<file path="src/rtl/shared_bus_arbiter.sv">
// Round-robin arbiter for a shared snooping bus: grants one core at a time,
// broadcasts the owner's transaction and folds every core's cache hit into the others.
module shared_bus_arbiter #(
  parameter int unsigned NUM_CORES = 4,
  parameter int unsigned HOLD_MAX  = 16,
  parameter int unsigned OWNER_W   = $clog2(NUM_CORES)
) (
  input  logic                      clk,
  input  logic                      reset,
  input  logic [NUM_CORES-1:0]      req_core,
  input  logic [2*NUM_CORES-1:0]    core_bus_operation_in,
  input  logic [32*NUM_CORES-1:0]   core_bus_address_in,
  input  logic [32*NUM_CORES-1:0]   core_bus_data_in,
  input  logic [NUM_CORES-1:0]      core_cache_hit_in,
  output logic [NUM_CORES-1:0]      grant,
  output logic [1:0]                bus_operation_out,
  output logic [31:0]               bus_address_out,
  output logic [31:0]               bus_data_out,
  output logic                      bus_valid,
  output logic [OWNER_W-1:0]        bus_owner,
  output logic [NUM_CORES-1:0]      snoop_hit_out,
  output logic                      timeout_pulse
);

  localparam int unsigned HOLD_W = $clog2(HOLD_MAX);
  localparam logic [1:0]  OP_NON = 2'b11;

  typedef enum logic [1:0] {
    S_IDLE    = 2'd0,
    S_GRANT   = 2'd1,
    S_RELEASE = 2'd2
  } state_t;

  state_t                 r_state;
  state_t                 w_state_nxt;

  logic [NUM_CORES-1:0]   r_grant;
  logic [1:0]             r_op;
  logic [31:0]            r_addr;
  logic [31:0]            r_data;
  logic                   r_valid;
  logic [OWNER_W-1:0]     r_owner;
  logic [OWNER_W-1:0]     r_last_owner;
  logic [HOLD_W-1:0]      r_hold;
  logic                   r_timeout;

  logic [NUM_CORES-1:0]   w_grant_nxt;
  logic [1:0]             w_op_nxt;
  logic [31:0]            w_addr_nxt;
  logic [31:0]            w_data_nxt;
  logic                   w_valid_nxt;
  logic [OWNER_W-1:0]     w_owner_nxt;
  logic [OWNER_W-1:0]     w_last_nxt;
  logic [HOLD_W-1:0]      w_hold_nxt;
  logic                   w_timeout_nxt;

  logic                   w_found;
  logic [OWNER_W-1:0]     w_sel;
  int unsigned            w_dist;
  int unsigned            w_best;
  logic [1:0]             w_own_op;
  logic [31:0]            w_own_addr;
  logic [31:0]            w_own_data;
  logic                   w_owner_req;
  logic                   w_hold_max;
  logic                   w_exit;
  logic                   w_force;
  logic [NUM_CORES-1:0]   w_snoop;

  // Round-robin pick: requester with the smallest distance past last_owner.
  always_comb begin
    w_found = 1'b0;
    w_sel   = '0;
    w_best  = NUM_CORES;
    w_dist  = 0;
    for (int unsigned c = 0; c < NUM_CORES; c++) begin
      w_dist = (c + 2 * NUM_CORES - 1 - 32'(r_last_owner)) % NUM_CORES;
      if (req_core[c] && (w_dist < w_best)) begin
        w_best  = w_dist;
        w_sel   = OWNER_W'(c);
        w_found = 1'b1;
      end
    end
  end

  assign w_own_op    = core_bus_operation_in[{r_owner, 1'b0} +: 2];
  assign w_own_addr  = core_bus_address_in[{r_owner, 5'b0} +: 32];
  assign w_own_data  = core_bus_data_in[{r_owner, 5'b0} +: 32];
  assign w_owner_req = req_core[r_owner];
  assign w_hold_max  = (r_hold == HOLD_W'(HOLD_MAX - 1));
  assign w_exit      = !w_owner_req || w_hold_max;
  assign w_force     = w_owner_req && w_hold_max;

  // Each core sees the OR of everyone else's hit, never its own.
  always_comb begin
    w_snoop = '0;
    for (int unsigned i = 0; i < NUM_CORES; i++) begin
      for (int unsigned j = 0; j < NUM_CORES; j++) begin
        if (i != j) w_snoop[i] = w_snoop[i] | core_cache_hit_in[j];
      end
    end
  end

  always_ff @(posedge clk or posedge reset) begin
    if (reset) r_state <= S_IDLE;
    else       r_state <= w_state_nxt;
  end

  always_comb begin
    w_state_nxt = r_state;
    unique case (r_state)
      S_IDLE:    if (w_found) w_state_nxt = S_GRANT;
      S_GRANT:   if (w_exit)  w_state_nxt = S_RELEASE;
      S_RELEASE: w_state_nxt = S_IDLE;
      default:   w_state_nxt = S_IDLE;
    endcase
  end

  // Next values of the registered bus outputs; address/data hold outside GRANT.
  always_comb begin
    w_grant_nxt   = r_grant;
    w_op_nxt      = r_op;
    w_addr_nxt    = r_addr;
    w_data_nxt    = r_data;
    w_valid_nxt   = r_valid;
    w_owner_nxt   = r_owner;
    w_last_nxt    = r_last_owner;
    w_hold_nxt    = r_hold;
    w_timeout_nxt = 1'b0;
    unique case (r_state)
      S_IDLE: begin
        w_grant_nxt = '0;
        w_op_nxt    = OP_NON;
        w_valid_nxt = 1'b0;
        if (w_found) begin
          w_grant_nxt = NUM_CORES'(1) << w_sel;
          w_owner_nxt = w_sel;
          w_hold_nxt  = '0;
        end
      end
      S_GRANT: begin
        if (w_exit) begin
          w_grant_nxt   = '0;
          w_op_nxt      = OP_NON;
          w_valid_nxt   = 1'b0;
          w_timeout_nxt = w_force;
        end else begin
          w_op_nxt    = w_own_op;
          w_addr_nxt  = w_own_addr;
          w_data_nxt  = w_own_data;
          w_valid_nxt = (w_own_op != OP_NON);
          if (!w_hold_max) w_hold_nxt = r_hold + 1'b1;
        end
      end
      S_RELEASE: begin
        w_grant_nxt = '0;
        w_op_nxt    = OP_NON;
        w_valid_nxt = 1'b0;
        w_last_nxt  = r_owner;
      end
      default: begin
        w_grant_nxt = '0;
        w_op_nxt    = OP_NON;
        w_valid_nxt = 1'b0;
      end
    endcase
  end

  always_ff @(posedge clk or posedge reset) begin
    if (reset) begin
      r_grant      <= '0;
      r_op         <= OP_NON;
      r_addr       <= '0;
      r_data       <= '0;
      r_valid      <= 1'b0;
      r_owner      <= '0;
      r_last_owner <= OWNER_W'(NUM_CORES - 1);
      r_hold       <= '0;
      r_timeout    <= 1'b0;
    end else begin
      r_grant      <= w_grant_nxt;
      r_op         <= w_op_nxt;
      r_addr       <= w_addr_nxt;
      r_data       <= w_data_nxt;
      r_valid      <= w_valid_nxt;
      r_owner      <= w_owner_nxt;
      r_last_owner <= w_last_nxt;
      r_hold       <= w_hold_nxt;
      r_timeout    <= w_timeout_nxt;
    end
  end

  assign grant             = r_grant;
  assign bus_operation_out = r_op;
  assign bus_address_out   = r_addr;
  assign bus_data_out      = r_data;
  assign bus_valid         = r_valid;
  assign bus_owner         = r_owner;
  assign timeout_pulse     = r_timeout;
  assign snoop_hit_out     = w_snoop;

endmodule
</file>
<file path="config.mk">
export PLATFORM = asap7
export DESIGN_NAME = shared_bus_arbiter
export DESIGN_NICKNAME = d
export VERILOG_FILES = /design/src/rtl/shared_bus_arbiter.sv
export SDC_FILE = /design/constraint.sdc
export NUM_CORES = 1
export LEC_CHECK = 0
export BUFFER_PORTS_ARGS = -buffer_cell BUFx4_ASAP7_75t_R
export CAP_MARGIN = 15
export CORE_MARGIN = 1.2
export CORE_UTILIZATION = 53
export CORNER = TC
export DETAILED_ROUTE_END_ITERATION = 10
export GPL_TIMING_DRIVEN = 0
export HOLD_SLACK_MARGIN = 8.0
export PLACE_DENSITY = 0.89
export SYNTH_ARGS = -nofsm -noshare
export SYNTH_HDL_FRONTEND = slang
export SYNTH_SLANG_ARGS = --single-unit
</file>
<file path="constraint.sdc">
# times in ps, capacitances in fF
create_clock -name clk -period 810 [get_ports clk]
set_input_delay 121.5 -clock clk [delete_from_list [all_inputs] [get_ports clk]]
set_output_delay 121.5 -clock clk [all_outputs]
set_load 2 [all_outputs]
</file>
**Yosys cells after proc, flatten, opt, wreduce, memory -nomap -nowiden**

Cells that the tools add are included.

- Register bits: 82
- Latch bits: 0
- RAM bits: 0
- Memory bits (read-only): 0
- Input bits: 274
- Output and inout bits: 78
- Logic and storage cells: 81
- Memories: 0

- Add/subtract/negate cells: 5
- Multiply operators: 0
- Div/mod/pow operators: 0
- Magnitude comparators: 5
- Equal/unequal tests: 8
- Shift operators: 4
- Muxes and demuxes: 28
- Bitwise gates (word level): 8
- Reduce and logical (&&, ||, !) cells: 13

Operators with widths:

| operator | number |
|---|---|
| indexed part select 128 x 8 -> 32 bit | 2 |
| less-than comparator 2 x 32 -> 1 bit | 3 |
| 2-to-1 mux 32 bit | 1 |
| 2-to-1 mux 4 bit | 5 |
| one-hot mux 4 bit (2 select lines) | 2 |
| 2-to-1 mux 2 bit | 6 |
| 2-to-1 mux 1 bit | 10 |
| inequality test 2 bit, second input constant | 5 |
| indexed part select 8 x 4 -> 2 bit | 1 |
| OR 1 bit | 7 |
| less-than comparator 2 x 3 -> 1 bit, second input constant | 2 |
| 2-to-1 mux 3 bit | 2 |
| AND reduction 2 bit | 3 |
| logical AND 1 bit | 5 |
| adder 4 x 1 -> 4 bit, second input constant | 1 |
| equality test 4 bit, second input constant | 1 |
| one-hot mux 2 bit (2 select lines) | 1 |
| AND reduction 4 bit | 1 |
| << shifter 1 x 2 -> 4 bit, first input constant | 1 |
| subtractor 1 x 2 -> 2 bit, first input constant | 2 |
| subtractor 2 bit, first input constant | 2 |
| binary-select mux 1 bit (select 2 bit) | 1 |
| equality test 2 x 1 -> 1 bit, second input constant | 1 |
| equality test 2 bit, second input constant | 1 |
| other kinds (5) | 5 |

**Longest topological paths before layout**

- Word-level depth: 16
- Depth in mapped cells: 8
- Gate-level depth less buffers: 5

**Worst setup path before layout**

OpenSTA, ideal clock, no wires.

- Path kind: input to register
- From: input req_core[1]
- To: register r_addr[10], in the netlist bus_address_out[10]
- Library setup time: 26.9 ps
- Data arrival time: 318.0 ps
- Data required time: 783.1 ps
- Path slack: 465.1 ps
- Stages on the path: 8
- Buffers on the path: 3
- Cell sequence: BUFx6f NAND2x1 OA211x2 OR5x1 BUFx6f BUFx6f OR3x1 OAI21x1

- Longest elaborated chain between the ends: 6

Ends and longest elaborated chain:

| item | RTL line | RTL |
|---|---|---|
| start, declared | 10 | `input logic [NUM_CORES-1:0] req_core,` |
| binary-select mux 1 bit (select 2 bit) | 89 | `assign w_owner_req = req_core[r_owner];` |
| 2-to-1 mux 1 bit (implied by the code) | 89 |  |
| zero test 1 bit | 91 | `assign w_exit = !w_owner_req \|\| w_hold_max;` |
| logical OR 1 bit | 91 |  |
| inverter 1 bit (no line) | n/a |  |
| AND reduction 2 bit (no line) | n/a |  |
| end signal, assigned | 183 | `r_addr <= w_addr_nxt;` |
| end, declared | 39 | `logic [31:0] r_addr;` |

Every way passes these cells. The select of a mux whose other input is x is not followed.
A chain may end at the register's enable or synchronous reset.

**Worst setup path after layout**

- From: register r_owner[1], in the netlist bus_owner[1]
- To: output bus_owner[1]

RTL lines:

| item | RTL line | RTL |
|---|---|---|
| start, declared | 42 | `logic [OWNER_W-1:0] r_owner;` |
| start signal, assigned | 186 | `r_owner <= w_owner_nxt;` |
| end, declared | 20 | `output logic [OWNER_W-1:0] bus_owner,` |

No word-level cell between the ends.

==> reports/results.ini <==
[run_status]
outcome=finished, final reports clean

[timing]
slew_headroom_pct=72.07
period_minus_slack_ps=411.7
setup_viol=0
drv_slew=0
hold_violations=0
rsz0062_at_grt=false
clock.fmax_ghz=2.429
final.setup.tns_ps=0
final.period_utilization_pct=50.82
fin_skew_ps=4.513
worst_slack_ps=398.3
worst_pin_slew_ps=89.37

[flow_run]
maxCapViolCount=0

[placed_design]
preCtsSetupSlack_ps=437.2
dp.cells=1337
globalplace.congestion=0.5951
hpwl_mm=2.434
io_buffer_count=350

[synthesis]
synth.cell_area_um2=91.66
ys.flop_type=DFFASRHQNx1
synthTopCellsByCount=INVx1 (214), NAND2x1 (138), OA211x2 (133)
synth_most_common_cell=INVx1
synthArstFlopShare_pct=100.0
syn_avg_cell_area_um2=0.1134
ys_top_cells_by_area=DFFASRHQNx1 (34%), OA211x2 (17%), NAND2x1 (13%)
synth.distinct_cells=25
yosysWarningCount=1
synth_area_leader_cell=DFFASRHQNx1
synth_top_area_share_pct=33.91
synth-seq-cells=82
yosysSeqAreaShare_pct=33.91
synthCells=808

[critical_path]
worstSetupStartpointType=register
path_buf_inv=5
critPathTopFamily=buffers and inverters
crit_top_cell=BUFx3
end_kind=output port
slowest_stage=DFFASRHQNx1
critPathKind=reg -> out
cp.required_ps=689
cpPeakStageDelay_ps=58
worstPathArrival_ps=290
crit_chain=BUFx3 > BUFx2 > BUFx3 > INVx1 > BUFx4
worst-path-max-fanout=10

[routing]
vias=9053
wl_mm=2.948
initialDrtViolationCount=235
via_per_inst=6.706
ant_nets=0
wire_per_inst_um=2.184
first_pass_iters=5
drc_errors=0

[cts]
postCtsSetupRepairBufs=0
htreeDepth=3
cts.repair.resized=0
numCtsBuffers=9
clk_latency_ps=65
cts_buffer_depth=2
path_clk_slew_ps=23
cts-root-buf=BUFx4
postCtsHoldBufs=0
cts.sinks=82
cts_tree=done

[floorplanning]
die-width_um=15.55
coreArea_um2=169.4
chipHeight_um=15.55
pin_count=352
start_util_pct=54.12
dieArea_um2=241.8
rows=48

[cells_and_area]
antenna_cells=0
final_nets=1526
fill_cells=938
drive_gt1_share_pct=45.61
area_growth_pct=48.29
fin_cells=1350
final_core_util_pct=80.26

[pwr]
power.internal_uw=579.1
p_per_area_nw_per_um2=7391
seqPwrFrac_pct=24.4
ir_worst_vdd_uv=2066
p_comb_share_pct=68.8
leakagePower_uw=0.1089
p_sw_uw=425.5
clockPowerShare_pct=6.8
total_power_uw=1005
p_sw_share_pct=42.35

[worst_hold_path]
min_path_type=reg -> reg

[global_route]
gr-total-overflow=0
grt_first_pass_wirelength_mm=4.449
track_usage_pct=14.51
grt_max_degree=42
grt_pass1_vias=8494

## stage by stage
step           cell area (um2)  hold slack (ps)
2_1_floorplan            95.21            54.75
3_3_place_gp             133.7            55.80
3_5_place_dp             134.5            56.36
4_1_cts                  135.9            55.63
5_1_grt                  135.9            56.74
6_report                 135.9            55.29
## cell usage in the layout, fill, tap and decap left out, types with 8 or more instances in the layout
cell / n
NAND2x1: 138
BUFx6f: 8
DFFASRHQNx1: 82
OR3x1: 71
OA211x2: 133
BUFx4: 359
INVx1: 213
TIEHIx1: 82
OAI21x1: 71
BUFx2: 50
## kinds of logic (layout without fill, tap and decap cells)
logic type	after synthesis	in the layout	synth area share, %
other	1	82	0.04772
and+or+nand+nor	225	225	21.62
buffers and inverters	274	639	15.87
AOI/OAI and AO/OA	226	226	28.55
DFF	82	82	33.91
## state kept, by name, summed over array words and instances (netlist names), 2 cells and up
| signal | cells |
|---|---|
| bus_address_out | 32 |
| r_state | 2 |
| bus_operation_out | 2 |
| r_last_owner | 2 |
| bus_data_out | 32 |
| r_hold | 4 |
| bus_owner | 2 |
| grant | 4 |
## power by group through the flow
stage	logic (uW)	clock network, uW	registers, uW
floorplan	492	0	242
global placement	682	0	248
detailed placement	689	0	248
CTS	690	68.7	245
global route	718	72.4	248
finish	692	68.5	245
## per-layer routing
| layer | routed length, um | up-vias | GRT usage [%] | share of wire, % |
|---|---|---|---|---|
| M1 | - | 3407 | - | - |
| M5 | 297 | 2 | 8.823 | 10 |
| M2 | 881 | 4520 | 29.56 | 30 |
| M6 | 0 | 0 | 0 | 0 |
| M7 | 0 | - | 0 | 0 |
| M4 | 512 | 227 | 7.796 | 17 |
| M3 | 1256 | 897 | 26.01 | 43 |
## final cells by class
cell class                 count  area [um2]  share of cell area, %
buffer                        60       5.190                  3.819
clock buffer                  13       1.414                  1.040
inverter                     214       9.390                  6.908
multi-input combinational    451       45.99                  33.83
sequential                    82       31.08                  22.87
tap                           96       2.799                  2.059
tie                           82       3.587                  2.639
timing repair buffer         352       36.48                  26.84
## worst paths after layout
path | slack, ps | startpoint | depth (start not counted) | end
worst min register to register | 55 | bus_data_out[17] | 1 | bus_data_out[17]
min in group asynchronous | 69 | reset | 2 | bus_data_out[4]
worst min-delay path | 55 | bus_data_out[17] | 1 | bus_data_out[17]
max in group asynchronous | 622 | reset | 4 | r_last_owner[0]
worst max register to register | 456 | bus_owner[0] | 7 | bus_data_out[2]
worst max-delay path | 398 | bus_owner[1] | 5 | bus_owner[1]
(Power assumes the default switching activity.)
